This design was run with modified .lib files in place of the original ASAP7 PDK's. Gate delays, capacitances and power were changed (see the excerpt below), so these are not the results of the original ASAP7. The PDK's .lef, .gds and wire RC files are unchanged.

### src/rtl/config_pkg.sv
// Shared types and constants for the configuration chain loader.
// Holds default sizing, loader states and the CRC-16-CCITT constants.
package config_pkg;

    localparam int BITSTREAM_LEN_DEFAULT = 4416;
    localparam int WORD_W_DEFAULT        = 32;

    localparam logic [15:0] CRC16_POLY = 16'h1021;
    localparam logic [15:0] CRC16_INIT = 16'hFFFF;

    typedef enum logic [1:0] {
        ST_IDLE,
        ST_STREAM,
        ST_DRAIN,
        ST_CHECK
    } ld_state_t;

endpackage

### src/rtl/config_crc16.sv
// Serial CRC-16-CCITT, one bit per clock, MSB-first polynomial form.
// clear reloads the init value; bit_valid qualifies bit_in.
module config_crc16
    import config_pkg::*;
(
    input  logic        prog_clk,
    input  logic        rst,
    input  logic        clear,
    input  logic        bit_in,
    input  logic        bit_valid,
    output logic [15:0] crc
);

    logic fb;

    assign fb = crc[15] ^ bit_in;

    always_ff @(posedge prog_clk or posedge rst) begin
        if (rst) begin
            crc <= CRC16_INIT;
        end else if (clear) begin
            crc <= CRC16_INIT;
        end else if (bit_valid) begin
            crc <= {crc[14:0], 1'b0} ^ (fb ? CRC16_POLY : 16'h0000);
        end
    end

endmodule

### src/rtl/config_loader.sv
// Word-stream to serial config-chain loader (LSB-first, one bit per prog_clk).
// Optional trailer CRC check is built in when CONFIG_LOADER_CRC_EN is defined.
module config_loader
    import config_pkg::*;
#(
    parameter int BITSTREAM_LEN = BITSTREAM_LEN_DEFAULT,
    parameter int WORD_W        = WORD_W_DEFAULT
) (
    input  logic                                 prog_clk,
    input  logic                                 rst,
    input  logic                                 start,
    input  logic                                 abort,
    input  logic [WORD_W-1:0]                    s_data,
    input  logic                                 s_valid,
    output logic                                 s_ready,
    output logic                                 prog_in,
    output logic                                 prog_en,
    output logic                                 busy,
    output logic                                 done,
    output logic                                 err,
    output logic [$clog2(BITSTREAM_LEN+1)-1:0]   bit_count
);

    localparam int CNT_W     = $clog2(BITSTREAM_LEN + 1);
    localparam int NWORDS    = (BITSTREAM_LEN + WORD_W - 1) / WORD_W;
    localparam int LAST_BITS = BITSTREAM_LEN - (NWORDS - 1) * WORD_W;
    localparam int WC_W      = $clog2(NWORDS + 1);
    localparam int SC_W      = $clog2(WORD_W + 1);

    localparam logic [CNT_W-1:0] LEN_C    = CNT_W'(BITSTREAM_LEN);
    localparam logic [WC_W-1:0]  NW_C     = WC_W'(NWORDS);
    localparam logic [WC_W-1:0]  NW_LAST  = WC_W'(NWORDS - 1);
    localparam logic [SC_W-1:0]  FULL_B   = SC_W'(WORD_W);
    localparam logic [SC_W-1:0]  LAST_B   = SC_W'(LAST_BITS);

`ifdef CONFIG_LOADER_CRC_EN
    localparam ld_state_t DRAIN_NXT = ST_CHECK;
`else
    localparam ld_state_t DRAIN_NXT = ST_IDLE;
`endif

    ld_state_t         state, state_nxt;
    logic [WC_W-1:0]   words_acc;
    logic [WORD_W-1:0] sh_data;
    logic [SC_W-1:0]   sh_cnt;
    logic [WORD_W-1:0] buf_data;
    logic [SC_W-1:0]   buf_bits;
    logic              buf_full;
    logic              done_q;
    logic              err_q;

    logic go, kill, shifting, all_acc, all_out, accept;
    logic issue_sh, issue_buf, issue, issue_bit;

    assign go        = (state == ST_IDLE) && start;
    assign kill      = (state != ST_IDLE) && abort;
    assign shifting  = (state == ST_STREAM) || (state == ST_DRAIN);
    assign all_acc   = (words_acc == NW_C);
    assign all_out   = (bit_count == LEN_C);
    assign accept    = s_valid && s_ready;
    // the buffer refills the shifter in the same cycle it runs dry
    assign issue_sh  = shifting && !abort && (sh_cnt != '0);
    assign issue_buf = shifting && !abort && (sh_cnt == '0) && buf_full;
    assign issue     = issue_sh || issue_buf;
    assign issue_bit = issue_sh ? sh_data[0] : buf_data[0];

    always_ff @(posedge prog_clk or posedge rst) begin
        if (rst) begin
            state <= ST_IDLE;
        end else begin
            state <= state_nxt;
        end
    end

    always_comb begin
        state_nxt = state;
        unique case (state)
            ST_IDLE:   if (start)   state_nxt = ST_STREAM;
            ST_STREAM: if (all_acc) state_nxt = ST_DRAIN;
            ST_DRAIN:  if (all_out) state_nxt = DRAIN_NXT;
`ifdef CONFIG_LOADER_CRC_EN
            ST_CHECK:  if (accept)  state_nxt = ST_IDLE;
`endif
            default:                state_nxt = ST_IDLE;
        endcase
        if (kill) state_nxt = ST_IDLE;
    end

    always_comb begin
        s_ready = (state == ST_STREAM) && !buf_full && !all_acc;
`ifdef CONFIG_LOADER_CRC_EN
        if (state == ST_CHECK) s_ready = 1'b1;
`endif
        busy = (state != ST_IDLE);
        done = done_q;
        err  = err_q;
    end

`ifdef CONFIG_LOADER_CRC_EN
    logic [15:0] crc;
    logic        crc_ok;

    config_crc16 u_crc (
        .prog_clk  (prog_clk),
        .rst       (rst),
        .clear     (go),
        .bit_in    (issue_bit),
        .bit_valid (issue),
        .crc       (crc)
    );

    assign crc_ok = (s_data[15:0] == crc);
`endif

    always_ff @(posedge prog_clk or posedge rst) begin
        if (rst) begin
            words_acc <= '0;
            sh_data   <= '0;
            sh_cnt    <= '0;
            buf_data  <= '0;
            buf_bits  <= '0;
            buf_full  <= 1'b0;
            prog_in   <= 1'b0;
            prog_en   <= 1'b0;
            bit_count <= '0;
            done_q    <= 1'b0;
            err_q     <= 1'b0;
        end else begin
            done_q <= 1'b0;
            if (go) begin
                err_q     <= 1'b0;
                bit_count <= '0;
                words_acc <= '0;
                buf_full  <= 1'b0;
                sh_cnt    <= '0;
                prog_en   <= 1'b0;
            end else if (kill) begin
                prog_en  <= 1'b0;
                buf_full <= 1'b0;
                sh_cnt   <= '0;
            end else begin
                prog_en <= issue;
                if (issue) begin
                    prog_in   <= issue_bit;
                    bit_count <= bit_count + 1'b1;
                end
                if (issue_sh) begin
                    sh_data <= sh_data >> 1;
                    sh_cnt  <= sh_cnt - 1'b1;
                end else if (issue_buf) begin
                    sh_data <= buf_data >> 1;
                    sh_cnt  <= buf_bits - 1'b1;
                end
                if (accept && state == ST_STREAM) begin
                    buf_data  <= s_data;
                    buf_bits  <= (words_acc == NW_LAST) ? LAST_B : FULL_B;
                    buf_full  <= 1'b1;
                    words_acc <= words_acc + 1'b1;
                end else if (issue_buf) begin
                    buf_full <= 1'b0;
                end
`ifdef CONFIG_LOADER_CRC_EN
                if (accept && state == ST_CHECK) begin
                    done_q <= crc_ok;
                    err_q  <= err_q | !crc_ok;
                end
`else
                if (state == ST_DRAIN && all_out) done_q <= 1'b1;
`endif
            end
        end
    end

endmodule

### config.mk
export PLATFORM = asap7
export DESIGN_NAME = config_loader
export DESIGN_NICKNAME = d
export VERILOG_FILES = /design/src/rtl/config_pkg.sv /design/src/rtl/config_crc16.sv /design/src/rtl/config_loader.sv
export SDC_FILE = /design/constraint.sdc
export NUM_CORES = 1
export LEC_CHECK = 0
export BC_NLDM_LIB_FILES = /design/modified/asap7sc7p5t_AO_RVT_FF_nldm_211120.lib /design/modified/asap7sc7p5t_INVBUF_RVT_FF_nldm_220122.lib /design/modified/asap7sc7p5t_OA_RVT_FF_nldm_211120.lib /design/modified/asap7sc7p5t_SIMPLE_RVT_FF_nldm_211120.lib /design/modified/asap7sc7p5t_SEQ_RVT_FF_nldm_220123.lib
export BUFFER_PORTS_ARGS = -buffer_cell BUFx2_ASAP7_75t_R
export CAP_MARGIN = 20
export CORE_ASPECT_RATIO = 1.2
export CORE_MARGIN = 3
export CORE_UTILIZATION = 42
export CORNER = BC
export CTS_BUF_LIST = BUFx8_ASAP7_75t_R
export DETAILED_ROUTE_END_ITERATION = 12
export PLACE_DENSITY = 0.64
export SLEW_MARGIN = 25
export SYNTH_ARGS = -nofsm -noshare
export SYNTH_HDL_FRONTEND = slang
export SYNTH_SLANG_ARGS = --single-unit
### constraint.sdc
# times in ps, capacitances in fF
create_clock -name prog_clk -period 300 [get_ports prog_clk]
set_input_delay 45 -clock prog_clk [delete_from_list [all_inputs] [get_ports prog_clk]]
set_output_delay 45 -clock prog_clk [all_outputs]
set_load 10 [all_outputs]
### asap7_excerpts/config.mk
# Some lines of asap7/config.mk
# The design's config.mk overrides what is set with ?=.
export DONT_USE_CELLS          = *x1p*_ASAP7* *xp*_ASAP7*
export DONT_USE_CELLS          += SDF* ICG*
export IO_PLACER_H             ?= M4
export IO_PLACER_V             ?= M5
export MIN_ROUTING_LAYER       ?= M2
export MIN_CLK_ROUTING_LAYER   ?= M4
export MAX_ROUTING_LAYER       ?= M7
### asap7_excerpts/tech.lef
# Some lines of asap7/lef/asap7_tech_1x_201209.lef
LAYER M1
  TYPE ROUTING ;
  DIRECTION VERTICAL ;
  PITCH 0.036 ;
  WIDTH 0.018 ;
END M1
LAYER M2
  TYPE ROUTING ;
  DIRECTION HORIZONTAL ;
  WIDTH 0.018 ;
  PITCH 0.045 0.036 ;
END M2
LAYER M3
  TYPE ROUTING ;
  DIRECTION VERTICAL ;
  PITCH 0.036 ;
  WIDTH 0.018 ;
END M3
LAYER M4
  TYPE ROUTING ;
  DIRECTION HORIZONTAL ;
  PITCH 0.048 ;
  WIDTH 0.024 ;
END M4
LAYER M5
  TYPE ROUTING ;
  DIRECTION VERTICAL ;
  PITCH 0.048 ;
  WIDTH 0.024 ;
END M5
LAYER M6
  TYPE ROUTING ;
  DIRECTION HORIZONTAL ;
  PITCH 0.064 ;
  WIDTH 0.032 ;
END M6
LAYER M7
  TYPE ROUTING ;
  DIRECTION VERTICAL ;
  PITCH 0.064 ;
  WIDTH 0.032 ;
  TYPE ROUTING ;
  DIRECTION VERTICAL ;
END M7
# Some lines of asap7/lef/asap7sc7p5t_28_R_1x_220121a.lef
SITE asap7sc7p5t
  CLASS CORE ;
  SIZE 0.054 BY 0.270 ;
END asap7sc7p5t
### asap7_excerpts/setRC.tcl
# Some lines of asap7/setRC.tcl
# kohm/um and fF/um, for estimates until the routed wires are extracted.
set_layer_rc -layer M2 -resistance 4.62311E-02 -capacitance 1.84542E-01
set_layer_rc -layer M3 -resistance 3.63251E-02 -capacitance 1.53955E-01
set_layer_rc -layer M4 -resistance 2.03083E-02 -capacitance 1.89434E-01
set_layer_rc -layer M5 -resistance 1.93005E-02 -capacitance 1.71593E-01
set_layer_rc -layer M6 -resistance 1.18619E-02 -capacitance 1.76146E-01
set_layer_rc -layer M7 -resistance 1.25311E-02 -capacitance 1.47030E-01
set_wire_rc -signal -resistance 3.23151E-02 -capacitance 1.73323E-01
set_wire_rc -clock -resistance 5.13971E-02 -capacitance 1.44549E-01
### asap7_excerpts/modified/cells.lib
/* modified .lib: these are not the original PDK's values */
/* Excerpt of the modified library that the flow read. Cells: for some kinds of gate, the type with
   the most total area after synthesis (run 1). Some cells of the worst setup path after layout (run
   1) are included. Some of that path's arcs have their delay table, with only the index points near
   the path's slews and loads. Further tables are examples, with their first few index points only.
   Units and nominal conditions, the same in each file, are given once. Other cells, attributes and
   tables are omitted. */
/* /design/modified/asap7sc7p5t_AO_RVT_FF_nldm_211120.lib (modified) */
library (asap7sc7p5t_AO_RVT_FF_nldm_211120) {
  delay_model : table_lookup;
  capacitive_load_unit (1,ff);
  leakage_power_unit : "1pW";
  time_unit : "1ps";
  voltage_unit : "1V";
  nom_voltage : 0.77;
  lu_table_template (delay_template_7x7_x1) {
    variable_1 : input_net_transition;
    variable_2 : total_output_net_capacitance;
  }
  power_lut_template (power_template_7x7_x1) {
    variable_1 : input_transition_time;
    variable_2 : total_output_net_capacitance;
  }
  cell (AOI21x1_ASAP7_75t_R) {
    area : 0.11664;
    leakage_power () {
      value : 84.0243;
    }
    pin (Y) {
      direction : output;
      function : "(!A1 * !B) + (!A2 * !B)";
      timing () {
        related_pin : "A1";
        timing_sense : negative_unate;
        timing_type : combinational;
        cell_fall (delay_template_7x7_x1) {
          index_1 ("20, 40, 80");
          index_2 ("0.72, 1.44, 2.88");
          values ( \
            "12.2821, 14.9468, 19.3801", \
            "15.3565, 18.8612, 24.7232", \
            "19.2174, 23.7499, 31.2453" \
          );
        }
      }
      internal_power () {
        related_pin : "B";
        when : "(!A1 * !A2)";
        rise_power (power_template_7x7_x1) {
          index_1 ("5, 10");
          index_2 ("0.36, 0.72, 1.44");
          values ( \
            "0.344288, 0.349357, 0.354625", \
            "0.338494, 0.341306, 0.346267" \
          );
        }
      }
    }
    pin (A1) {
      direction : input;
      capacitance : 1.14061;
      rise_capacitance : 1.12542;
      fall_capacitance : 1.14061;
    }
    pin (A2) {
      direction : input;
      capacitance : 1.00259;
      rise_capacitance : 1.00173;
      fall_capacitance : 1.00259;
    }
    pin (B) {
      direction : input;
      capacitance : 1.14229;
      rise_capacitance : 1.14229;
      fall_capacitance : 1.14;
    }
  }
}
/* /design/modified/asap7sc7p5t_INVBUF_RVT_FF_nldm_220122.lib (modified) */
library (asap7sc7p5t_INVBUF_RVT_FF_nldm_211120) {
  lu_table_template (delay_template_7x7_x1) {
    variable_1 : input_net_transition;
    variable_2 : total_output_net_capacitance;
  }
  cell (BUFx2_ASAP7_75t_R) {
    area : 0.0729;
    leakage_power () {
      value : 73.062;
    }
    pin (Y) {
      direction : output;
      function : "A";
      timing () {
        related_pin : "A";
        timing_sense : positive_unate;
        timing_type : combinational;
        cell_fall (delay_template_7x7_x1) {
          index_1 ("5, 10");
          index_2 ("2.88, 5.76, 11.52, 23.04");
          values ( \
            "18.5705, 23.111, 31.372, 47.3878", \
            "20.5217, 25.0272, 33.2857, 49.3193" \
          );
        }
      }
    }
    pin (A) {
      direction : input;
      capacitance : 0.698221;
      rise_capacitance : 0.698221;
      fall_capacitance : 0.697814;
    }
  }
  cell (INVx1_ASAP7_75t_R) {
    area : 0.04374;
    leakage_power () {
      value : 26.7453;
    }
    pin (Y) {
      direction : output;
      function : "!A";
      timing () {
        related_pin : "A";
        timing_sense : negative_unate;
        timing_type : combinational;
        cell_rise (delay_template_7x7_x1) {
          index_1 ("20, 40");
          index_2 ("0.72, 1.44, 2.88, 5.76");
          values ( \
            "9.03379, 12.0168, 16.7173, 24.625", \
            "12.0459, 16.0016, 22.2983, 31.8329" \
          );
        }
      }
    }
    pin (A) {
      direction : input;
      capacitance : 0.758925;
      rise_capacitance : 0.758883;
      fall_capacitance : 0.758925;
    }
  }
}
/* /design/modified/asap7sc7p5t_OA_RVT_FF_nldm_211120.lib (modified) */
library (asap7sc7p5t_OA_RVT_FF_nldm_211120) {
  lu_table_template (delay_template_7x7_x1) {
    variable_1 : input_net_transition;
    variable_2 : total_output_net_capacitance;
  }
  cell (OA21x2_ASAP7_75t_R) {
    area : 0.10206;
    leakage_power () {
      value : 178.773;
    }
    pin (Y) {
      direction : output;
      function : "(A1 * B) + (A2 * B)";
      timing () {
        related_pin : "A1";
        timing_sense : positive_unate;
        timing_type : combinational;
        cell_rise (delay_template_7x7_x1) {
          index_1 ("5, 10");
          index_2 ("1.44, 2.88, 5.76");
          values ( \
            "16.5691, 19.25, 23.842", \
            "18.1173, 20.7988, 25.3873" \
          );
        }
      }
    }
    pin (A1) {
      direction : input;
      capacitance : 0.680193;
      rise_capacitance : 0.671132;
      fall_capacitance : 0.680193;
    }
    pin (A2) {
      direction : input;
      capacitance : 0.713339;
      rise_capacitance : 0.713339;
      fall_capacitance : 0.713263;
    }
    pin (B) {
      direction : input;
      capacitance : 0.699953;
      rise_capacitance : 0.699953;
      fall_capacitance : 0.692177;
    }
  }
}
/* /design/modified/asap7sc7p5t_SIMPLE_RVT_FF_nldm_211120.lib (modified) */
library (asap7sc7p5t_SIMPLE_RVT_FF_nldm_250407) {
  lu_table_template (delay_template_7x7) {
    variable_1 : input_net_transition;
    variable_2 : total_output_net_capacitance;
  }
  power_lut_template (power_template_7x7) {
    variable_1 : input_transition_time;
    variable_2 : total_output_net_capacitance;
  }
  cell (AND3x1_ASAP7_75t_R) {
    area : 0.08748;
    cell_leakage_power : 47.7169;
    leakage_power () {
      value : 47.7169;
    }
    pin (Y) {
      direction : output;
      function : "(A * B * C)";
      timing () {
        related_pin : "C";
        timing_sense : positive_unate;
        timing_type : combinational;
        cell_fall (delay_template_7x7) {
          index_1 ("20, 40");
          index_2 ("0.72, 1.44");
          values ( \
            "19.0098, 21.3699", \
            "23.8108, 26.2564" \
          );
        }
      }
    }
    pin (A) {
      direction : input;
      capacitance : 0.77092;
      rise_capacitance : 0.769858;
      fall_capacitance : 0.77092;
    }
    pin (B) {
      direction : input;
      capacitance : 0.722687;
      rise_capacitance : 0.722687;
      fall_capacitance : 0.709506;
    }
    pin (C) {
      direction : input;
      capacitance : 0.761592;
      rise_capacitance : 0.761592;
      fall_capacitance : 0.747504;
    }
  }
  cell (NAND2x1_ASAP7_75t_R) {
    area : 0.08748;
    cell_leakage_power : 59.1485;
    leakage_power () {
      value : 59.1485;
    }
    pin (Y) {
      direction : output;
      function : "(!A) + (!B)";
      timing () {
        related_pin : "A";
        timing_sense : negative_unate;
        timing_type : combinational;
        cell_rise (delay_template_7x7) {
          index_1 ("5, 10");
          index_2 ("0.72, 1.44, 2.88");
          values ( \
            "5.42846, 6.83004, 9.55451", \
            "6.57579, 7.98574, 10.7288" \
          );
        }
      }
    }
    pin (A) {
      direction : input;
      capacitance : 1.21925;
      rise_capacitance : 1.21925;
      fall_capacitance : 1.1812;
    }
    pin (B) {
      direction : input;
      capacitance : 1.22102;
      rise_capacitance : 1.2192;
      fall_capacitance : 1.22102;
    }
  }
  cell (NOR2x1_ASAP7_75t_R) {
    area : 0.08748;
    cell_leakage_power : 34.4047;
    leakage_power () {
      value : 34.4047;
    }
    pin (Y) {
      direction : output;
      function : "(!A * !B)";
      timing () {
        related_pin : "A";
        timing_sense : negative_unate;
        timing_type : combinational;
        cell_rise (delay_template_7x7) {
          index_1 ("5, 10");
          index_2 ("0.72, 1.44");
          values ( \
            "8.78647, 11.2328", \
            "10.3647, 12.8891" \
          );
        }
      }
    }
    pin (A) {
      direction : input;
      capacitance : 1.27464;
      rise_capacitance : 1.23172;
      fall_capacitance : 1.27464;
    }
    pin (B) {
      direction : input;
      capacitance : 1.2919;
      rise_capacitance : 1.2919;
      fall_capacitance : 1.28961;
    }
  }
  cell (OR3x1_ASAP7_75t_R) {
    area : 0.08748;
    cell_leakage_power : 58.9734;
    leakage_power () {
      value : 58.9734;
    }
    pin (Y) {
      direction : output;
      function : "(A) + (B) + (C)";
      timing () {
        related_pin : "A";
        timing_sense : positive_unate;
        timing_type : combinational;
        cell_rise (delay_template_7x7) {
          index_1 ("5, 10, 20");
          index_2 ("0.72, 1.44, 2.88");
          values ( \
            "7.68886, 9.2909, 12.2937", \
            "8.77199, 10.3761, 13.3846", \
            "10.2515, 11.8786, 14.9284" \
          );
        }
      }
      internal_power () {
        related_pin : "C";
        rise_power (power_template_7x7) {
          index_1 ("5, 10, 20");
          index_2 ("0.72, 1.44");
          values ( \
            "0.28151, 0.290722", \
            "0.274502, 0.281827", \
            "0.267928, 0.274478" \
          );
        }
      }
    }
    pin (A) {
      direction : input;
      capacitance : 0.85634;
      rise_capacitance : 0.85634;
      fall_capacitance : 0.854732;
    }
    pin (B) {
      direction : input;
      capacitance : 0.803275;
      rise_capacitance : 0.787913;
      fall_capacitance : 0.803275;
    }
    pin (C) {
      direction : input;
      capacitance : 0.846611;
      rise_capacitance : 0.829444;
      fall_capacitance : 0.846611;
    }
  }
  cell (TIEHIx1_ASAP7_75t_R) {
    area : 0.04374;
    cell_leakage_power : 1.13295;
    leakage_power () {
      value : 1.13295;
    }
    pin (H) {
      direction : output;
      function : "1";
    }
  }
  cell (XNOR2x2_ASAP7_75t_R) {
    area : 0.16038;
    cell_leakage_power : 206.849;
    leakage_power () {
      value : 206.849;
    }
    pin (Y) {
      direction : output;
      function : "(A * B) + (!A * !B)";
      timing () {
        related_pin : "A";
        timing_sense : non_unate;
        timing_type : combinational;
        cell_rise (delay_template_7x7) {
          index_1 ("5, 10, 20");
          index_2 ("1.44, 2.88, 5.76");
          values ( \
            "17.4177, 19.3223, 22.7417", \
            "18.3882, 20.2973, 23.7134", \
            "20.0868, 21.9936, 25.4184" \
          );
        }
      }
    }
    pin (A) {
      direction : input;
      capacitance : 1.07142;
      rise_capacitance : 1.06507;
      fall_capacitance : 1.07142;
    }
    pin (B) {
      direction : input;
      capacitance : 1.0042;
      rise_capacitance : 1.0042;
      fall_capacitance : 0.909035;
    }
  }
}
/* /design/modified/asap7sc7p5t_SEQ_RVT_FF_nldm_220123.lib (modified) */
library (asap7sc7p5t_SEQ_RVT_FF_nldm_220123) {
  lu_table_template (delay_template_7x7) {
    variable_1 : input_net_transition;
    variable_2 : total_output_net_capacitance;
  }
  power_lut_template (passive_power_template_7x1) {
    variable_1 : input_transition_time;
  }
  cell (DFFASRHQNx1_ASAP7_75t_R) {
    area : 0.37908;
    leakage_power () {
      value : 278.38;
    }
    pin (QN) {
      direction : output;
      function : "IQN";
      timing () {
        related_pin : "CLK";
        timing_sense : non_unate;
        timing_type : rising_edge;
        cell_fall (delay_template_7x7) {
          index_1 ("10, 20");
          index_2 ("2.88, 5.76, 11.52");
          values ( \
            "63.7487, 76.4609, 96.9673", \
            "67.4508, 80.1636, 100.667" \
          );
        }
      }
    }
    pin (CLK) {
      direction : input;
      capacitance : 0.467931;
      rise_capacitance : 0.467931;
      fall_capacitance : 0.467751;
      internal_power () {
        when : "(!D * !RESETN * !SETN * !QN)";
        rise_power (passive_power_template_7x1) {
          index_1 ("5, 10");
          values ( \
            "0.364605, 0.359329" \
          );
        }
      }
    }
    pin (D) {
      direction : input;
      capacitance : 0.579789;
      rise_capacitance : 0.579789;
      fall_capacitance : 0.577075;
    }
    pin (RESETN) {
      direction : input;
      capacitance : 0.746705;
      rise_capacitance : 0.746705;
      fall_capacitance : 0.744282;
    }
    pin (SETN) {
      direction : input;
      capacitance : 1.08295;
      rise_capacitance : 1.08076;
      fall_capacitance : 1.08295;
    }
    ff (IQN,IQNN) {
      clear : "!SETN";
      clocked_on : "CLK";
      next_state : "!D";
      preset : "!RESETN";
    }
  }
}
Results with the modified .lib:
[Word level (Yosys, flattened, before mapping)]
Index checks and enable logic that the tools add are counted.
Cells by class
  add/subtract/negate cells: 4
  equal/unequal tests: 8
  muxes and demuxes: 27
  bitwise logic cells: 2
  reduce and logical (&&, ||, !) cells: 31
Operators by type and width (count)
  $mux W32: 2
  $mux W13: 3
  $mux W6: 4
  $mux W8: 3
  $add A13 B1 Y13 const B: 1
  $eq A13 B13 Y1 const B: 1
  $reduce_and A3 Y1: 4
  $sub A6 B1 Y6 const B: 2
  $logic_and A1 B1 Y1: 11
  $mux W1: 10
  $ne A3 B3 Y1 const B: 3
  $add A8 B1 Y8 const B: 1
  $eq A8 B8 Y1 const B: 1
  $mux W2: 4
  $reduce_bool A2 Y1: 4
  $reduce_bool A4 Y1: 2
  $logic_not A6 Y1: 1
  $pmux W2 S3: 1
  $reduce_bool A6 Y1: 1
  $reduce_and A2 Y1: 2
  $logic_not A1 Y1: 3
  $eq A2 B1 Y1 const B: 1
  $eq A2 B2 Y1 const B: 1
  $logic_not A2 Y1: 1
  3 further kinds: 5
Word-level totals
  register bits after elaboration: 98
  bits of input ports: 37
  output and inout bits: 19
  word-level logic and storage cells: 83

[Longest topological paths before layout]
Gate-level depths: netlist (run 1).
  depth after elaboration: 9
  depth in mapped cells: 8
  mapped depth without buffers: 5

[Worst setup path before layout (run 1)]
Ideal clock, no wire load.
  path kind: register -> register
  start: register sh_cnt[0]
  end: register sh_data[29]
  setup time: 20.3 ps
  arrival: 231.7 ps
  data required time: 279.7 ps
  path slack: 48.0 ps
  stages on the path, launching flop included: 7
  path buffers: 1
  period minus slack after synthesis: 252.0 ps
  path through: DFFASRHQNx1 -> AND4x2 -> AND3x4 -> NOR2x2 -> BUFx3 -> AO32x1 -> AOI21x1
Between the ends
  longest elaborated chain between the ends: 5
  elaborated cells on any way between the ends: 8
  those cells by class: 1 x mux; 7 x reduce/logical
RTL lines
  from (decl): line config_loader.sv:45  | logic [SC_W-1:0] sh_cnt;
  from (signal assigned): line config_loader.sv:149  | sh_cnt <= sh_cnt - 1'b1;
  from (signal assigned): line config_loader.sv:152  | sh_cnt <= buf_bits - 1'b1;
  $logic_not A6 Y1: line config_loader.sv:63  | assign issue_buf = shifting && !abort && (sh_cnt == '0) && buf_full;
  $logic_and A1 B1 Y1 (2 in a row): line config_loader.sv:63
  $reduce_bool A2 Y1 (no source line)
  $reduce_and A3 Y1 (no source line)
  to (signal assigned): line config_loader.sv:148  | sh_data <= sh_data >> 1;
  to (signal assigned): line config_loader.sv:151  | sh_data <= buf_data >> 1;
  to (decl): line config_loader.sv:44  | logic [WORD_W-1:0] sh_data;
Several ways; a longest one is shown, not always the timed one.
A chain may end at the register's enable or synchronous reset.

[Final worst setup path (run 1)]
  start: register words_acc[3]
  end: output port s_ready
Between the ends
  longest elaborated chain between the ends: 3
RTL lines
  from (decl): line config_loader.sv:43  | logic [WC_W-1:0] words_acc;
  from (signal assigned): line config_loader.sv:158  | words_acc <= words_acc + 1'b1;
  $eq A8 B8 Y1: line config_loader.sv:58  | assign all_acc = (words_acc == NW_C);
  $logic_not A1 Y1: line config_loader.sv:90  | s_ready = (state == ST_STREAM) && !buf_full && !all_acc;
  $logic_and A1 B1 Y1: line config_loader.sv:90
  to (decl): line config_loader.sv:15  | output logic s_ready,
No other way between the ends.

[The excerpt's cells in the synthesized netlist (run 1)]
Instances and area
  DFFASRHQNx1: count 97, area of all instances 36.771 um^2
  AOI21x1: count 37, area of all instances 4.316 um^2
  OR3x1: count 44, area of all instances 3.849 um^2
  OA21x2: count 35, area of all instances 3.572 um^2
  INVx1: count 66, area of all instances 2.887 um^2
  BUFx2: count 18, area of all instances 1.312 um^2
  AND3x1: count 14, area of all instances 1.225 um^2
  XNOR2x2: count 5, area of all instances 0.802 um^2
  NAND2x1: count 9, area of all instances 0.787 um^2
  NOR2x1: count 4, area of all instances 0.350 um^2
  TIEHIx1: count 1, area of all instances 0.044 um^2
  types not in the excerpt (28): count 115, area of all instances 13.297 um^2
  total: count 445, area of all instances 69.211 um^2

[Slew, load and delay along the final worst setup path (run 1)]
Loads are pin plus wire capacitance. Wire resistance can move a delay away from a plain table lookup.
Launch
  path kind: register -> output
  launch clock arrival: 51.8 ps
Arcs
  DFFASRHQNx1: pins CLK->QN, edges rise->fall, wire delay to the input 0.0 ps, input slew 16.9 ps, fanout 3, load 2.93 fF, arc delay 66.5 ps
  INVx1: pins A->Y, edges fall->rise, wire delay to the input 0.2 ps, input slew 36.1 ps, fanout 3, load 2.66 fF, arc delay 20.2 ps
  AND4x1: pins D->Y, edges rise->rise, wire delay to the input 0.2 ps, input slew 25.6 ps, fanout 2, load 2.03 fF, arc delay 33.8 ps
  AOI21x1: pins A1->Y, edges rise->fall, wire delay to the input 0.2 ps, input slew 22.7 ps, fanout 2, load 2.17 fF, arc delay 17.8 ps
  AND3x1: pins C->Y, edges fall->fall, wire delay to the input 0.3 ps, input slew 23.9 ps, fanout 1, load 0.86 fF, arc delay 20.4 ps
  BUFx2: pins A->Y, edges fall->fall, wire delay to the input 0.1 ps, input slew 8.9 ps, fanout 1, load 10.53 fF, arc delay 30.0 ps
At the end point
  arrival: 243.6 ps
  data required time: 255.0 ps
  path slack: 11.4 ps

Results with the modified .lib:
==> results of run 1 <==
cell families after synthesis:
kind of cell | after synthesis
other | 2
AND/OR/NAND/NOR | 105
buffers and inverters | 103
AO/OA/AOI/OAI | 133
flip-flops | 97
XOR/XNOR | 5
how the worst min path moves through the flow:
stage,start,to,slack [ps],cells after the start
3_5_place_dp,buf_bits[5],buf_bits[5],48,1
3_3_place_gp,buf_bits[5],buf_bits[5],47,1
5_1_grt,abort,state[1],8,2
2_1_floorplan,buf_bits[5],buf_bits[5],46,1
4_1_cts,abort,state[1],8,2
6_report,rst,buf_data[18],6,2
worst max-delay path: stages, from the launching register on:
cell	delay [ps]
DFFASRHQNx1	66
INVx1	20
AND4x1	34
AOI21x1	18
AND3x1	20
BUFx2	30
through the flow:
stage	setup WS, ps	utilization [%]	total power (µW)
3_3_place_gp	32.5	49.0	1200
4_1_cts	10.4	50.3	1490
3_5_place_dp	28.3	49.0	1210
2_1_floorplan	48.0	-	1160
5_1_grt	4.12	50.3	1530
6_report	11.4	50.3	1480
layer usage:
metal | global-route usage, % | vias up
M7 | 0 | -
M6 | 0 | 0
M5 | 1.91 | 0
M4 | 1.86 | 39
M3 | 8.90 | 261
M2 | 10.0 | 2611
M1 | - | 1737
report_power, final:
group          switching (µW)  internal [µW]  total, µW
sequential               94.9            673        768
clock                     172            110        282
combinational             245            184        430
cell usage in the layout (no fill, tap or decap), types with 2 or more instances in the layout:
cell / Yosys / layout
OR3x1: 44 / 44
AO21x1: 9 / 9
AND5x1: 3 / 3
AND3x1: 14 / 14
BUFx3: 14 / 11
NAND2x1: 9 / 9
NOR2x1: 4 / 4
AOI211x1: 2 / 2
INVx1: 66 / 66
OR4x1: 10 / 10
INVx2: 1 / 3
INVx3: 1 / 4
BUFx2: 18 / 54
AO32x1: 33 / 33
AND2x2: 5 / 5
XNOR2x2: 5 / 5
OA21x2: 35 / 35
TIEHIx1: 1 / 97
OAI21x1: 7 / 7
DFFASRHQNx1: 97 / 97
OA31x2: 4 / 4
AOI21x1: 37 / 37
BUFx6f: 3 / 3
AND4x1: 8 / 8
BUFx8: 0 / 9
flip-flops by register name, indices dropped and copies added (netlist names):
register   cells
buf_data      32
sh_data       31
bit_count     13
words_acc      8
sh_cnt         6
state          2
buf_bits       1
buf_full       1
done           1
prog_en        1
prog_in        1
cell type report:
class	count	share of cell area (%)
Clock buffer	9	1.95
Multi-Input combinational cell	243	32.6
Tie cell	98	5.30
Clock inverter	7	0.631
Inverter	68	3.75
Sequential cell	97	45.5
Timing Repair Buffer	68	6.60
Tap cell	102	3.68
==> impl_metrics.toml, run 1 <==
[outcome]
status = "completed"

[clock_network]
clock_latency_ps = 52
ctsResizeCount = 0
cts_hold_buffers = 0
cts_root_buffer = "BUFx8"
cts_tree = "done"
numCtsBuffers = 9
h-tree-depth = 3
cts_setup_buffers = 1
numClockSinks = 97
cts_buffer_depth = 2
clkTransAtPathRegs_ps = 17

[detailed_routing]
drtPass1Iterations = 4
m3_length_um = 647
routedWlPerCell_um = 1.95
wl_m4_um = 125
drc = 0
vias = 4648
wl_m2_um = 510
ant_nets = 0
drt_iter0_drc = 148
top_layer = "M5"
vias_per_cell = 6.72
wirelength_um = 1350

[timing]
slew_headroom_pct = 61.3
fin_setup_tns_ps = 0
period_minus_slack_ps = 289
fmax_ghz = 3.46
skew_ps = 3.39
tightest_slew_ps = 124
period_share_pct = 96.2
hold_viol = 0
rsz0062_at_grt = "no"
finalMaxSlewViolations = 0
whs_ps = 5.77
finalSetupViolCount = 0

[logic_synthesis]
synth.most_common_cell = "DFFASRHQNx1"
synthArstFlopShare_pct = 100
yosys-top-cells-count = "DFFASRHQNx1 (97), INVx1 (66), OR3x1 (44)"
synth_ff_type = "DFFASRHQNx1"
syn_inst = 445
yosysTopAreaCell = "DFFASRHQNx1"
yosys.area_share.xor_xnor_pct = 1.16
synth.area.top_cells = "DFFASRHQNx1 (53%), AOI21x1 (6.2%), OR3x1 (5.6%)"
syn-cell-area_um2 = 69.2
synth.yosys.seq_area_share_pct = 53.1
synth.top_cell.area_share_pct = 53.1
synthSimpleGateAreaFrac_pct = 14.3
synth_compound_gate_area_share_pct = 22.6
syn_avg_cell_area_um2 = 0.156
synth_comb_area_leader = "compound AO/OA/AOI/OAI gates"
ys_ff_latch = 97
synthAdderAreaFrac_pct = 0
yosys_warnings = 1
synth.distinct_cells = 39

[global_routing]
grt_first_pass_wirelength_um = 2200
grtUsageTotal_pct = 4.63
grt_start_max_net_pins = 47
first_global_vias = 4358
globalRouteOverflowTotal = 0

[floorplanning]
core_um2 = 161
rows = 51
die_w_um = 17.7
initial_utilization_pct = 43.1
dieArea_um2 = 355
io_pins = 56
fp.dieH_um = 20.1

[setup_path]
cp-start-kind = "flop"
critPathRequiredTime_ps = 255
reg2reg_to = "sh_data[14]"
worst-r2r-setup-slack_ps = 21
path_class = "reg -> out"
cp-endpoint = "s_ready"
rr_worst_depth = 5
worstPathArrival_ps = 244
crit_start = "words_acc[3]"
timing.rr.start = "sh_cnt[2]"
cp-end-kind = "primary output"
path_max_fanout = 3

[layout]
area.growth.synth_to_final_pct = 16.8
seqCellArea_um2 = 36.8
antennaDiodeCount = 0
drive_gt1_share_pct = 24.4
fin_nets = 622
multi_input_area_um2 = 26.4
fill_cells = 808
final_cells = 692
finalInstanceArea_um2 = 80.8

[hold_path]
hold_class = "in -> async"

[placement]
dp_hpwl_um = 969
placedInstanceArea_um2 = 78.7
port-buffer-count = 54
dpl.cell_count = 675
place_congestion = 0.519

[power_and_ir_drop]
vdd_drop_max_mv = 4.84
p_leak_uw = 0.0422
p_per_area_nw_per_um2 = 18300

[flow_run]
drv_cap = 0
Note: power is estimated with default switching activity, not from simulation.
==> run 2, diff against run 1 <==
==> constraint.sdc (replaced) <==
# times in ps, capacitances in fF
create_clock -name prog_clk -period 300 [get_ports prog_clk]
set_input_delay 30 -clock prog_clk [delete_from_list [all_inputs] [get_ports prog_clk]]
set_output_delay 30 -clock prog_clk [all_outputs]
set_load 10 [all_outputs]
Results with the modified .lib:
==> run 2 against run 1 <==
The flow now finishes with violations (negative hold slack); sequential cell count stayed put; core utilization is 1.6 points higher; sequential power hardly changed; clock skew is 0.26 ps higher; clock-buffer cell count stayed put; first-iteration DRC count is 14% higher; fmax is 0.86% lower; hold slack worse by 6.2 ps; design area is 3.1% higher; wire length is 3.6% higher; critical path type is now reg -> reg; critical endpoint is now sh_data[15]; highest routed layer unchanged.
==> impl_metrics.toml, run 2 (synthesis gave the netlist of run 1 again) <==
[clock_network]
numCtsBuffers = 9
cts_tree = "done"
clkTransAtPathRegs_ps = 18
cts_root_buffer = "BUFx8"
numClockSinks = 97
cts_buffer_depth = 2
clock_latency_ps = 52
h-tree-depth = 3

[timing]
hold_viol = 1
whs_ps = -0.401
rsz0062_at_grt = "no"
finalSetupViolCount = 0
finalMaxSlewViolations = 0
fin_setup_tns_ps = 0
period_minus_slack_ps = 291
skew_ps = 3.65
tightest_slew_ps = 140
fmax_ghz = 3.44
period_share_pct = 97.0
fin_ws_ps = 8.89
slew_headroom_pct = 56.3

[setup_path]
crit_start = "sh_cnt[2]"
timing.rr.start = "sh_cnt[2]"
crit_path_max_incr_delay_ps = 70
cp_slowest_cell = "DFFASRHQNx1"
cp-start-kind = "flop"
worstPathArrival_ps = 332
path_max_fanout = 31
path_class = "reg -> reg"
crit_chain = "AND4x2 > AO211x2 > BUFx3 > AOI21x1"
critPathRequiredTime_ps = 341
cp-end-kind = "flop"

[placement]
dp_hpwl_um = 968
place_congestion = 0.508
dp_slack_ps = 21.3
port-buffer-count = 54

[detailed_routing]
wirelength_um = 1400
ant_nets = 0
drtPass1Iterations = 4
drc = 0
wl_m4_um = 98
vias = 4830
drt_iter0_drc = 169
top_layer = "M5"
vias_per_cell = 6.65
routedWlPerCell_um = 1.92
wl_m2_um = 548
m3_length_um = 681

[power_and_ir_drop]
p_per_area_nw_per_um2 = 17900
pwr-share-seq_pct = 51.4
switching_share_pct = 34.8
vdd_drop_max_mv = 3.99
clkPwrFrac_pct = 19.1
p_sw_uw = 520
p_comb_share_pct = 29.4
p_int_uw = 973
p_leak_uw = 0.0435

[layout]
drive_gt1_share_pct = 28.5
area.growth.synth_to_final_pct = 20.4
antennaDiodeCount = 0
mostFrequentLayoutCells = "DFFASRHQNx1 (97), TIEHIx1 (97), BUFx2 (87)"
fin_nets = 656
largest-register = "buf_data"
largest_reg_flops = 32
reg.largest.list = "buf_data (32), sh_data (31), bit_count (13)"

[floorplanning]
core_um2 = 161
initial_utilization_pct = 43.1
io_pins = 56
die_w_um = 17.7
rows = 51
fp.dieH_um = 20.1
dieArea_um2 = 355

[hold_path]
hold_class = "in -> async"

[outcome]
status = "finished with violations"
violations = "negative hold slack"

[global_routing]
grt_start_max_net_pins = 43
globalRouteOverflowTotal = 0
grtUsageTotal_pct = 4.71
grt_first_pass_wirelength_um = 2250
first_global_vias = 4429

[flow_run]
drv_cap = 0
[run 2: per-layer routing]
layer | vias up | GRT usage (%)
M7 | - | 0
M5 | 0 | 2.10
M1 | 1805 | -
M4 | 36 | 1.60
M3 | 195 | 8.93
M6 | 0 | 0
M2 | 2794 | 10.5
[run 2: path summary, 6_finish.rpt]
kind / slack [ps] / end / cells past startpoint
max in group asynchronous: 210 / sh_cnt[4] / 3
max reg2reg: 9 / sh_data[15] / 4
max: 9 / sh_data[15] / 4
min reg2reg: 48 / buf_bits[5] / 1
min: -0.4 / buf_data[16] / 2
min in group prog_clk: 10 / state[1] / 3
[run 2: worst max-delay path: cells and delay by family, from the launching register on]
kind	cells	cell delay, ps
buffers and inverters	1	56
flip-flops	1	70
AND/OR/NAND/NOR	1	48
AO/OA/AOI/OAI	2	82
[run 2: final cells by class]
cell class | instances | area [µm²]
clock inverter | 7 | 0.525
multi-input combinational | 243 | 26.4
tie | 98 | 4.29
timing repair buffer | 102 | 7.83
sequential | 97 | 36.8
inverter | 68 | 3.03
tap | 102 | 2.97
fill | 858 | 77.3
clock buffer | 9 | 1.57
[run 2: per-stage QoR]
step | cells | instance area (µm²) | util (%) | total power (µW)
after global routing | 726 | 83.4 | 51.9 | 1540
after detailed placement | 675 | 78.7 | 49.0 | 1210
after global placement | 675 | 78.7 | 49.0 | 1200
final | 726 | 83.4 | 51.9 | 1490
after CTS | 724 | 83.2 | 51.8 | 1500
after floorplan | 541 | 73.4 | - | 1160
[run 2: power by group through the flow]
| stage | logic, µW | registers, µW | clock network, µW |
|---|---|---|---|
| 6_report | 440 | 768 | 285 |
| 2_1_floorplan | 387 | 773 | 0 |
| 5_1_grt | 461 | 776 | 303 |
| 3_3_place_gp | 425 | 780 | 0 |
| 3_5_place_dp | 430 | 781 | 0 |
| 4_1_cts | 439 | 769 | 289 |
[run 2: what timing repair did]
item	in CTS	in global routing
endpoints found under the hold margin	34	0
hold buffers	33	0
setup buffers	0	2
endpoints found under the setup margin	0	1
resized for setup	0	0
